==> config.mk <==
export PLATFORM = ihp-sg13g2
export DESIGN_NAME = dma_desc_processor
export DESIGN_NICKNAME = d
export VERILOG_FILES = /design/src/rtl/dma_desc_processor.sv
export SDC_FILE = /design/constraint.sdc
export NUM_CORES = 1
export LEC_CHECK = 0
export BUFFER_PORTS_ARGS = -buffer_cell sg13g2_buf_4
export CELL_PAD_IN_SITES_DETAIL_PLACEMENT = 1
export CELL_PAD_IN_SITES_GLOBAL_PLACEMENT = 2
export CORE_MARGIN = 22
export CORE_UTILIZATION = 39
export DETAILED_ROUTE_END_ITERATION = 16
export PLACE_DENSITY = 0.88
export SETUP_SLACK_MARGIN = 0.4
export SKIP_LAST_GASP = 1
export SYNTH_ARGS = -nofsm -noshare
export SYNTH_HDL_FRONTEND = slang
export SYNTH_SLANG_ARGS = --single-unit
==> constraint.sdc <==
create_clock -name clk -period 3 [get_ports clk]
set_input_delay 0.6 -clock clk [delete_from_list [all_inputs] [get_ports clk]]
set_output_delay 0.6 -clock clk [all_outputs]
set_load 0.02 [all_outputs]
==> src/rtl/dma_desc_processor.sv <==
// rtl/dma_desc_processor.sv - splits copy descriptors into destination-aligned read/write command pairs
module dma_desc_processor #(
  parameter int MAX_CHUNK_BYTES = 1024,
  parameter int CHUNK_LOG2      = $clog2(MAX_CHUNK_BYTES)
) (
  input  logic        clk,
  input  logic        reset,
  input  logic        desc_valid_i,
  output logic        desc_ready_o,
  input  logic [31:0] desc_src_addr_i,
  input  logic [31:0] desc_dst_addr_i,
  input  logic [15:0] desc_length_i,
  output logic        dma_rd_fifo_command_req_o,
  output logic [31:0] dma_rd_addr_o,
  output logic [15:0] dma_rd_bytes_to_transfer_o,
  input  logic        dma_rd_fifo_full_i,
  output logic        dma_wr_fifo_command_req_o,
  output logic [31:0] dma_wr_addr_o,
  output logic [15:0] dma_wr_bytes_to_transfer_o,
  input  logic        dma_wr_fifo_full_i,
  output logic        busy_o,
  output logic        desc_done_o,
  output logic [15:0] chunk_count_o
);

  typedef enum logic [2:0] {
    IDLE  = 3'd0,
    CALC  = 3'd1,
    ISSUE = 3'd2,
    GAP   = 3'd3,
    DONE  = 3'd4
  } state_t;

  state_t      state;
  logic [31:0] src;
  logic [31:0] dst;
  logic [15:0] rem;
  logic [15:0] chunk;

  logic [15:0] room;
  logic [15:0] chunk_next;

  // Only the destination offset limits the chunk; the source simply follows along.
  always_comb begin
    room       = 16'(MAX_CHUNK_BYTES) - 16'(dst[CHUNK_LOG2-1:0]);
    chunk_next = (rem < room) ? rem : room;
  end

  always_ff @(posedge clk) begin
    if (reset) begin
      state                      <= IDLE;
      src                        <= '0;
      dst                        <= '0;
      rem                        <= '0;
      chunk                      <= '0;
      desc_ready_o               <= 1'b0;
      dma_rd_fifo_command_req_o  <= 1'b0;
      dma_rd_addr_o              <= '0;
      dma_rd_bytes_to_transfer_o <= '0;
      dma_wr_fifo_command_req_o  <= 1'b0;
      dma_wr_addr_o              <= '0;
      dma_wr_bytes_to_transfer_o <= '0;
      busy_o                     <= 1'b0;
      desc_done_o                <= 1'b0;
      chunk_count_o              <= '0;
    end else begin
      dma_rd_fifo_command_req_o <= 1'b0;
      dma_wr_fifo_command_req_o <= 1'b0;
      desc_done_o               <= 1'b0;
      case (state)
        IDLE: begin
          desc_ready_o <= 1'b1;
          if (desc_valid_i && desc_ready_o) begin
            src           <= desc_src_addr_i;
            dst           <= desc_dst_addr_i;
            rem           <= desc_length_i;
            chunk_count_o <= '0;
            desc_ready_o  <= 1'b0;
            busy_o        <= 1'b1;
            state         <= CALC;
          end
        end
        CALC: begin
          if (rem == 16'd0) begin
            desc_done_o <= 1'b1;
            state       <= DONE;
          end else begin
            chunk <= chunk_next;
            state <= ISSUE;
          end
        end
        ISSUE: begin
          // Both pushes go out together so the read and write queues stay paired.
          if (!(dma_rd_fifo_full_i || dma_wr_fifo_full_i)) begin
            dma_rd_fifo_command_req_o  <= 1'b1;
            dma_wr_fifo_command_req_o  <= 1'b1;
            dma_rd_addr_o              <= src;
            dma_wr_addr_o              <= dst;
            dma_rd_bytes_to_transfer_o <= chunk;
            dma_wr_bytes_to_transfer_o <= chunk;
            state                      <= GAP;
          end
        end
        GAP: begin
          src           <= src + {16'd0, chunk};
          dst           <= dst + {16'd0, chunk};
          rem           <= rem - chunk;
          chunk_count_o <= chunk_count_o + 16'd1;
          state         <= CALC;
        end
        DONE: begin
          busy_o       <= 1'b0;
          desc_ready_o <= 1'b1;
          state        <= IDLE;
        end
        default: state <= IDLE;
      endcase
    end
  end

endmodule

==> results.toml, run 1 <==
[worst_setup_path]
cp.arrival_ns = 2.65
rr_startpoint = "chunk[0]"
critPathKind = "flop to flop"
crit_top_cell = "o21ai_1"
cp_num_cells = 11
slowest_stage = "a221oi_1"
path_max_fanout = 8
endpoint = "src[16]"
critPathLaunch = "chunk[0]"
cp.required_ns = 3.25
cp_cell_sequence = "buf_1, a22oi_1, o21ai_1, a221oi_1, o21ai_1, o21ai_1, nor2_2, or2_1, buf_1, a221oi_1, a21oi_1"
worstSetupStartpointType = "flop"
crit_path_end_kind = "flop"
r2r-end = "src[16]"
critPathBufInv = 2
cp_top_family = "compound AO/OA/AOI/OAI gates"
ff2ff_path_depth = 11
r2r_slack_ns = 0.60
max_stage_delay_ns = 0.38

[outcome]
violations = "fanout limit"
outcome = "complete, but fails checks"

[detailed_routing]
wl_per_cell_um = 29.74
first_pass_iters = 4
via_per_inst = 5.925
postRouteAntennaNets = 0
drc_errors = 0
vias = 11180
drt_wl_total_mm = 56.11
drtIter0Drc = 495

[timing]
min_period_over_period_pct = 79.90
period_needed_ns = 2.397
fmax_mhz = 417.2
setup_viol = 0
hold_viol = 0
skew_ns = 0.007112
slew_violations = 0
rsz0062_at_grt = "no"
drv_fanout = 1
worstMarginPinSlew_ns = 0.7751
tns_ns = 0
slew_headroom_pct = 69.09

[final_layout]
fillers = 3759
syn_to_final_growth_pct = 25.22
drive_above_1_share_pct = 13.78
fin_nets = 1971
antennaDiodeCount = 0

[synth]
synth_area_leaders = "dfrbpq_1 44%, a21oi_1 8.6%, nand2_1 8.1%"
synthCells = 1474
seq_area_frac_synth_pct = 43.97
synth_area_mm2 = 0.02106
ys_warn_count = 1
synth_seq_cells = 189
yosysTopAreaCell = "dfrbpq_1"
yosys.area.top_type_share_pct = 43.97
ys_types = 37
postSynthAreaPerCell_um2 = 14.29

[power]
peakVddDrop_uv = 13160
power_density_mw_per_mm2 = 256.3
report.power.total_mw = 6.760
leakage_nw = 1656

[clock_tree]
htreeDepth = 5
clock_tree.root_cell = "buf_8"
cts.sinks = 189
cts_tree = "built"
clock_latency_ns = 0.38
cts_buffers = 49
clk_path_buf_depth = 3
cts.reportedPaths.clkPinSlew_ns = 0.03

[die]
die_h_um = 276.4
taps = 0
fp.dieW_um = 276.4
fp-row-count = 61
initial_core_util_pct = 39.40
io_pins = 202
core-area_mm2 = 0.05346
die_area_mm2 = 0.07639

[placed_design]
place.gp.congestion = 0.5325
dp_hpwl_mm = 45.73
numPortBuffers = 191

[grt]
first_global_vias = 11870
antenna_found_initial = 0
grt_pass1_wl_mm = 86.24
grt_max_degree = 17
grtUsageTotal_pct = 9.622
overflow = 0

[min_path]
hp-class = "flop to flop"

[run]
maxCapViolations = 0
[state kept, by name (all words and copies together) (netlist names), 3 cells and up]
| name | flops |
|---|---|
| rem | 16 |
| chunk | 11 |
| dma_rd_addr_o | 32 |
| dst | 32 |
| dma_wr_bytes_to_transfer_o | 11 |
| chunk_count_o | 16 |
| state | 3 |
| src | 32 |
| dma_wr_addr_o | 32 |
[worst min path at each step]
stage	start	end	slack, ns	cells after the start
2_1_floorplan	dst[13]	dma_wr_addr_o[13]	0.28	2
3_3_place_gp	dma_rd_addr_o[15]	dma_rd_addr_o[15]	0.29	2
3_5_place_dp	dma_wr_addr_o[14]	dma_wr_addr_o[14]	0.30	2
4_1_cts	dma_rd_addr_o[15]	dma_rd_addr_o[15]	0.30	2
5_1_grt	dma_wr_addr_o[22]	dma_wr_addr_o[22]	0.32	2
6_report	dma_wr_addr_o[14]	dma_wr_addr_o[14]	0.30	2
[synthesized netlist by cell type (all sizes together)]
master,n
or4,4
or2,13
nand2,234
buf,162
and4,3
a221oi,33
tiehi,1
mux2,21
nor4,16
a22oi,50
xor2,9
dfrbpq,189
nor2,118
tielo,1
nand3b,8
a21o,16
and3,10
xnor2,32
or3,4
nor3,37
nand3,52
nor2b,21
nand2b,19
o21ai,111
and2,39
inv,53
nand4,18
a21oi,200
[where the power goes]
part	internal (mW)	switching, mW	total [mW]
Sequential	3.53	0.0789	3.61
Combinational	0.282	0.437	0.720
Clock	1.59	0.840	2.43
[cell families (layout without fill, tap and decap cells)]
kind of cell | count (synthesis) | after routing | synth area share [%]
AOI/OAI and AO/OA | 410 | 410 | 19.24
xor gates and xnor gates | 41 | 41 | 2.826
buffers and inverters | 215 | 431 | 8.030
DFF | 189 | 189 | 43.97
muxes | 21 | 21 | 1.809
other | 2 | 199 | 0.06892
and+or+nand+nor | 596 | 596 | 24.06
[repair_timing]
action                     in CTS  in global routing
resized for setup               0                  1
hold buffers                    0                  0
setup endpoints to repair       0                  5
setup buffers                   0                  2
[layer usage]
metal   wire, um  up-vias  track usage (%)
Metal1         -     5799                -
Metal2     31180     5184            24.79
Metal3     23780      193            14.76
Metal4      1134        4                0
Metal5        21        -                0
[layout by cell type (no fill, tap or decap), drive strengths merged, types with 10 or more instances in the layout]
| cell type | netlist | final |
|---|---|---|
| nand2b | 19 | 19 |
| and2 | 39 | 39 |
| nor3 | 37 | 37 |
| nor4 | 16 | 16 |
| a221oi | 33 | 33 |
| or2 | 13 | 13 |
| a22oi | 50 | 50 |
| and3 | 10 | 10 |
| tiehi | 1 | 189 |
| nor2b | 21 | 21 |
| nand4 | 18 | 18 |
| nor2 | 118 | 118 |
| a21o | 16 | 16 |
| tielo | 1 | 10 |
| xnor2 | 32 | 32 |
| a21oi | 200 | 200 |
| o21ai | 111 | 111 |
| mux2 | 21 | 21 |
| nand3 | 52 | 52 |
| dfrbpq | 189 | 189 |
| inv | 53 | 56 |
| nand2 | 234 | 234 |
| buf | 162 | 375 |
[final cells by class]
| cell class | count | area (um^2) | area share (%) |
|---|---|---|---|
| flip-flops and latches | 189 | 9259 | 35.11 |
| clock inverters | 3 | 16.33 | 0.06192 |
| clock buffers | 49 | 1504 | 5.703 |
| repair buffers | 326 | 3756 | 14.24 |
| tie cells | 199 | 1444 | 5.476 |
| inverters | 53 | 290.3 | 1.101 |
| multi-input cells | 1068 | 10100 | 38.31 |
[stage by stage]
step	hold slack (ns)	utilization (%)	setup slack, ns	area [um^2]	cells
finish	0.3019	49.33	0.6031	26370	1887
global route	0.3191	49.33	0.4130	26370	1887
CTS	0.3040	49.30	0.4343	26350	1885
detailed placement	0.2960	46.45	0.4895	24830	1833
global placement	0.2931	46.45	0.7020	24830	1833
floorplan	0.2799	-	1.201	22490	1671
[worst min-delay path, stage by stage, from the launching register on]
cell      delay [ns]
dfrbpq_1        0.18
nand2_1         0.04
a21oi_1         0.05
(Power assumes the default switching activity.)
==> run 2: changes to the inputs <==
- ABC_AREA: default -> 1
- CORE_UTILIZATION: 39 -> 36
- PLACE_DENSITY: 0.88 -> 0.83
- clock period: 3 -> 2.4 ns (I/O delays scaled with it)
==> results.toml, run 2 <==
[final_layout]
fillers = 3981
antennaDiodeCount = 0
drive_above_1_share_pct = 18.95
final_area_mm2 = 0.02728
syn_to_final_growth_pct = 36.29
fin_nets = 2137
layout_common_cells = "269 x buf_1, 193 x buf_4, 189 x tiehi"
final_common_cell = "buf_1"

[synth]
synth_seq_cells = 189
synthFlopType = "dfrbpq_1"
synth_area_mm2 = 0.02002
ys_warn_count = 1
seq_area_frac_synth_pct = 46.25
yosys.area.top_type_share_pct = 46.25
postSynthAreaPerCell_um2 = 14.06
synth_area_leaders = "dfrbpq_1 46%, a21oi_1 8.4%, nand2_1 6.6%"
yosys-top-cells-count = "192 x inv_1, 189 x dfrbpq_1, 185 x a21oi_1"
yosysMostFrequentCell = "inv_1"
ys_types = 36
yosysTopAreaCell = "dfrbpq_1"
synthCells = 1424

[die]
core-area_mm2 = 0.05523
initial_core_util_pct = 36.25
die_area_mm2 = 0.07830
io_pins = 202
die_h_um = 279.8
taps = 0
fp.dieW_um = 279.8
fp-row-count = 62

[clock_tree]
cts_buffers = 49
cts.sinks = 189
clock_latency_ns = 0.39
cts.reportedPaths.clkPinSlew_ns = 0.03
clock_tree.root_cell = "buf_8"
htreeDepth = 5
cts_tree = "built"
clk_path_buf_depth = 3
cts-hold-fix-buffers = 0

[worst_setup_path]
path_max_fanout = 5
endpoint = "src[2]"
max_stage_delay_ns = 0.20
cp.required_ns = 2.64
crit_path_end_kind = "flop"
slowest_stage = "dfrbpq_2"
ff2ff_path_depth = 27
cp.arrival_ns = 2.67
r2r-end = "src[2]"
critPathLaunch = "chunk[1]"
crit_top_cell = "buf_1"
rr_startpoint = "chunk[1]"
r2r_slack_ns = -0.03
worstSetupStartpointType = "flop"
critPathKind = "flop to flop"

[grt]
overflow = 0
grt_use_metal4_pct = 0.1557
grtUsageTotal_pct = 9.085
grt_max_degree = 17
first_global_vias = 11730
grt_pass1_wl_mm = 82.02
grt_use_metal3_pct = 14.24
metal2_usage_pct = 22.87
antenna_found_initial = 0
grt-busiest-layer = "Metal2"

[timing]
fin_ws_ns = -0.02977
slew_headroom_pct = 85.96
fmax_mhz = 411.6
slew_violations = 0
setup_viol = 3
period_needed_ns = 2.430
min_period_over_period_pct = 101.2
hold_viol = 0
rsz0062_at_grt = "yes"
skew_ns = 0.01638
drv_fanout = 1
worstMarginPinSlew_ns = 0.3521

[placed_design]
dp_hpwl_mm = 41.11
dpl_cell_area_mm2 = 0.02410
pre_cts_slack_ns = 0.1200
numPortBuffers = 191
place.gp.congestion = 0.5185

[run]
maxCapViolations = 0

[min_path]
hp-class = "input pin to flop"
min_path_cells = 2

[detailed_routing]
drc_errors = 0
wl_per_cell_um = 26.73
via_per_inst = 5.437
drt_wl_total_mm = 54.88
postRouteAntennaNets = 0
vias = 11160
drtIter0Drc = 499
first_pass_iters = 5

[power]
peakVddDrop_uv = 10200
leakage_nw = 1698
power_density_mw_per_mm2 = 441.6
report.power.total_mw = 12.05

[outcome]
violations = "fanout limit, setup timing"
outcome = "complete, but fails checks"
[run 2: cell count changes after synthesis, moves of 19 or more]
| cell | before | now |
|---|---|---|
| a221oi_1 | 33 | 12 |
| and2_1 | 39 | 3 |
| nand2_1 | 234 | 181 |
| nand3_1 | 52 | 88 |
| nor2_1 | 116 | 65 |
| nand2_2 | 0 | 19 |
| inv_1 | 52 | 192 |
| mux2_1 | 21 | 0 |
| o21ai_1 | 111 | 137 |
| buf_1 | 134 | 98 |
[run 2: final cells by class]
cell class                 count  area (um^2)  area share, %
tie                          199         1444          5.293
clock buffer                  49         1504          5.513
inverter                     195         1087          3.983
clock inverter                 3        16.33        0.05985
sequential                   189         9284          34.03
timing repair buffer         503         5256          19.26
multi-input combinational    915         8693          31.86
[run 2: logic make-up after synthesis]
group / synth area share [%]
compound gates: 20.59
xor+xnor: 3.263
buf+inv: 11.13
flops: 46.25
other cells: 0.07251
simple gates: 18.69
[run 2: critical path, delay by kind of cell, from the launching register on]
| family | cells | cell delay, ns |
|---|---|---|
| buffers and inverters | 22 | 1.54 |
| AOI/OAI and AO/OA | 3 | 0.36 |
| DFF | 1 | 0.20 |
| xor gates and xnor gates | 2 | 0.20 |
[run 2: repair_timing]
action / in CTS / in global routing
setup buffers: 132 / 45
setup endpoints to repair: 46 / 68
resized for setup: 34 / 65
hold endpoints to repair: 0 / 0
pin swaps: 12 / 51
[run 2: power breakdown]
part | switching, mW | total [mW] | internal (mW)
clock | 1.05 | 3.03 | 1.98
sequential | 0.349 | 5.29 | 4.94
combinational | 2.16 | 3.73 | 1.57
total | 3.56 | 12.0 | 8.49
[run 2: metrics by stage]
stage	instances	hold slack, ns	TNS [ns]	util [%]
after global routing	2053	0.2494	-0.8019	49.40
final	2053	0.2851	-0.04967	49.40
after CTS	2008	0.2567	0	48.36
after detailed placement	1824	0.2812	0	43.63
after floorplan	1621	0.2945	0	-
after global placement	1824	0.2795	0	43.63
[run 2: metal layers]
layer / wire, um / vias to the layer above
Metal5: 0 / -
Metal4: 1573 / 0
Metal3: 23600 / 197
Metal2: 29700 / 5056
Metal1: - / 5909
[run 2: worst min path at each step]
stage	from	to
after global placement	dma_rd_addr_o[0]	dma_rd_addr_o[0]
after CTS	reset	src[7]
after floorplan	rem[9]	rem[9]
final	reset	src[9]
after global routing	reset	src[9]
after detailed placement	dma_rd_addr_o[12]	dma_rd_addr_o[12]
==> run 3: changes to the inputs <==
- CORE_MARGIN: 22 -> 35
==> results.toml, run 3 (synthesis gave the netlist of run 2 again) <==
[grt]
grt_pass1_wl_mm = 84.20
grtUsageTotal_pct = 7.791
overflow = 0
grt_max_degree = 17
first_global_vias = 11520
antenna_found_initial = 0

[placed_design]
place.gp.congestion = 0.5195
dp_hpwl_mm = 43.73
numPortBuffers = 191
pre_cts_slack_ns = 0.04623
dpl_cell_area_mm2 = 0.02404

[die]
io_pins = 202
core-area_mm2 = 0.05434
die_h_um = 305.8
die_area_mm2 = 0.09353
initial_core_util_pct = 36.84
taps = 0
fp-row-count = 61
fp.dieW_um = 305.8

[power]
pwr-share-seq_pct = 43.6
comb_power_share_pct = 31.2
netSwitchingFraction_pct = 30.09
switchingPower_mw = 3.642
leakage_nw = 1635
power_density_mw_per_mm2 = 441.7
pwr-share-clk_pct = 25.2
peakVddDrop_uv = 11090
p_int_mw = 8.461

[worst_setup_path]
path_max_fanout = 3
cp.arrival_ns = 2.57
critPathKind = "flop to flop"
crit_top_cell = "buf_1"
worstSetupStartpointType = "flop"
max_stage_delay_ns = 0.22
cp.required_ns = 2.65
slowest_stage = "dfrbpq_2"
crit_path_end_kind = "flop"

[run]
maxCapViolations = 0

[final_layout]
fillers = 3915
drive_above_1_share_pct = 19.40
layout_common_cells = "280 x buf_1, 194 x buf_4, 189 x tiehi"
fin_nets = 2156
final_common_cell = "buf_1"
final_area_mm2 = 0.02740
syn_to_final_growth_pct = 36.89
antennaDiodeCount = 0

[timing]
skew_ns = 0.006531
slew_headroom_pct = 86.55
period_needed_ns = 2.315
fmax_mhz = 431.9
rsz0062_at_grt = "yes"
min_period_over_period_pct = 96.47
hold_viol = 0
drv_fanout = 1
slew_violations = 0
worstMarginPinSlew_ns = 0.3372
setup_viol = 0
fin_ws_ns = 0.08461

[detailed_routing]
drc_errors = 0
first_pass_iters = 4
postRouteAntennaNets = 0
drt_wl_total_mm = 58.84
vias = 11390
drtIter0Drc = 502
via_per_inst = 5.498
wl_per_cell_um = 28.40

[outcome]
violations = "fanout limit"
outcome = "complete, but fails checks"

[clock_tree]
clock_latency_ns = 0.38
cts.sinks = 189
clock_tree.root_cell = "buf_8"
clk_path_buf_depth = 3
cts_tree = "built"
cts_buffers = 49
cts.reportedPaths.clkPinSlew_ns = 0.03
htreeDepth = 5
cts-hold-fix-buffers = 0

[min_path]
hp-class = "input pin to flop"
==> run 3: cell count changes in the layout (fill, tap and decap cells not counted), sizes merged <==
cell	previous run	this run
buf	552	571
==> run 3: path summary, 6_finish.rpt <==
kind	startpoint	end	slack, ns	cells past startpoint
setup reg to reg	dst[0]	dst[1]	0.08	26
hold / removal	reset	chunk[9]	0.27	2
hold reg to reg	dma_wr_addr_o[7]	dma_wr_addr_o[7]	0.29	2
setup / recovery	dst[0]	dst[1]	0.08	26
==> run 3: metal layers <==
layer,vias up,global-route usage [%],wire length (um)
Metal1,5937,-,-
Metal2,5196,18.82,30810
Metal3,258,12.83,26190
Metal4,0,0.07635,1840
Metal5,-,0,0
==> run 3: power groups by stage <==
stage                     combinational, mW  sequential (mW)  clock, mW
final                                  3.78             5.27       3.05
after global routing                   4.19             5.32       3.23
after CTS                              3.37             5.27       3.10
after detailed placement               3.20             5.31          0
after global placement                 3.13             5.30          0
after floorplan                        2.25             5.21          0
==> run 3: what timing repair did <==
action / 4_1_cts / 5_1_grt
setup endpoints to repair: 47 / 59
setup buffers: 113 / 89
gates resized for setup: 29 / 80
pin swaps: 28 / 72
==> run 3: critical path: cells and delay by family, from the launching register on <==
family	cells	cell delay [ns]
flip-flops	1	0.22
XOR/XNOR	1	0.11
AND/OR/NAND/NOR	1	0.08
AO/OA/AOI/OAI	2	0.22
buffers and inverters	22	1.52
==> run 3: layout make-up <==
| class | instances | area (um^2) | area share, % |
|---|---|---|---|
| timing repair buffer | 522 | 5356 | 19.54 |
| inverter | 195 | 1094 | 3.992 |
| tie | 199 | 1444 | 5.270 |
| multi-input combinational | 915 | 8711 | 31.79 |
| clock buffer | 49 | 1504 | 5.489 |
| sequential | 189 | 9279 | 33.86 |
| clock inverter | 3 | 16.33 | 0.05959 |
==> run 3: per-stage QoR <==
stage                     total power [mW]  cells  utilization [%]  TNS (ns)  hold WS, ns
after global placement               8.425   1818            44.23         0       0.2777
after global routing                 12.73   2072            50.43   -0.4955       0.2420
after floorplan                      7.467   1621                -         0       0.2945
after CTS                            11.74   1983            48.73         0       0.2465
after detailed placement             8.510   1818            44.23         0       0.2810
final                                12.10   2072            50.43         0       0.2652
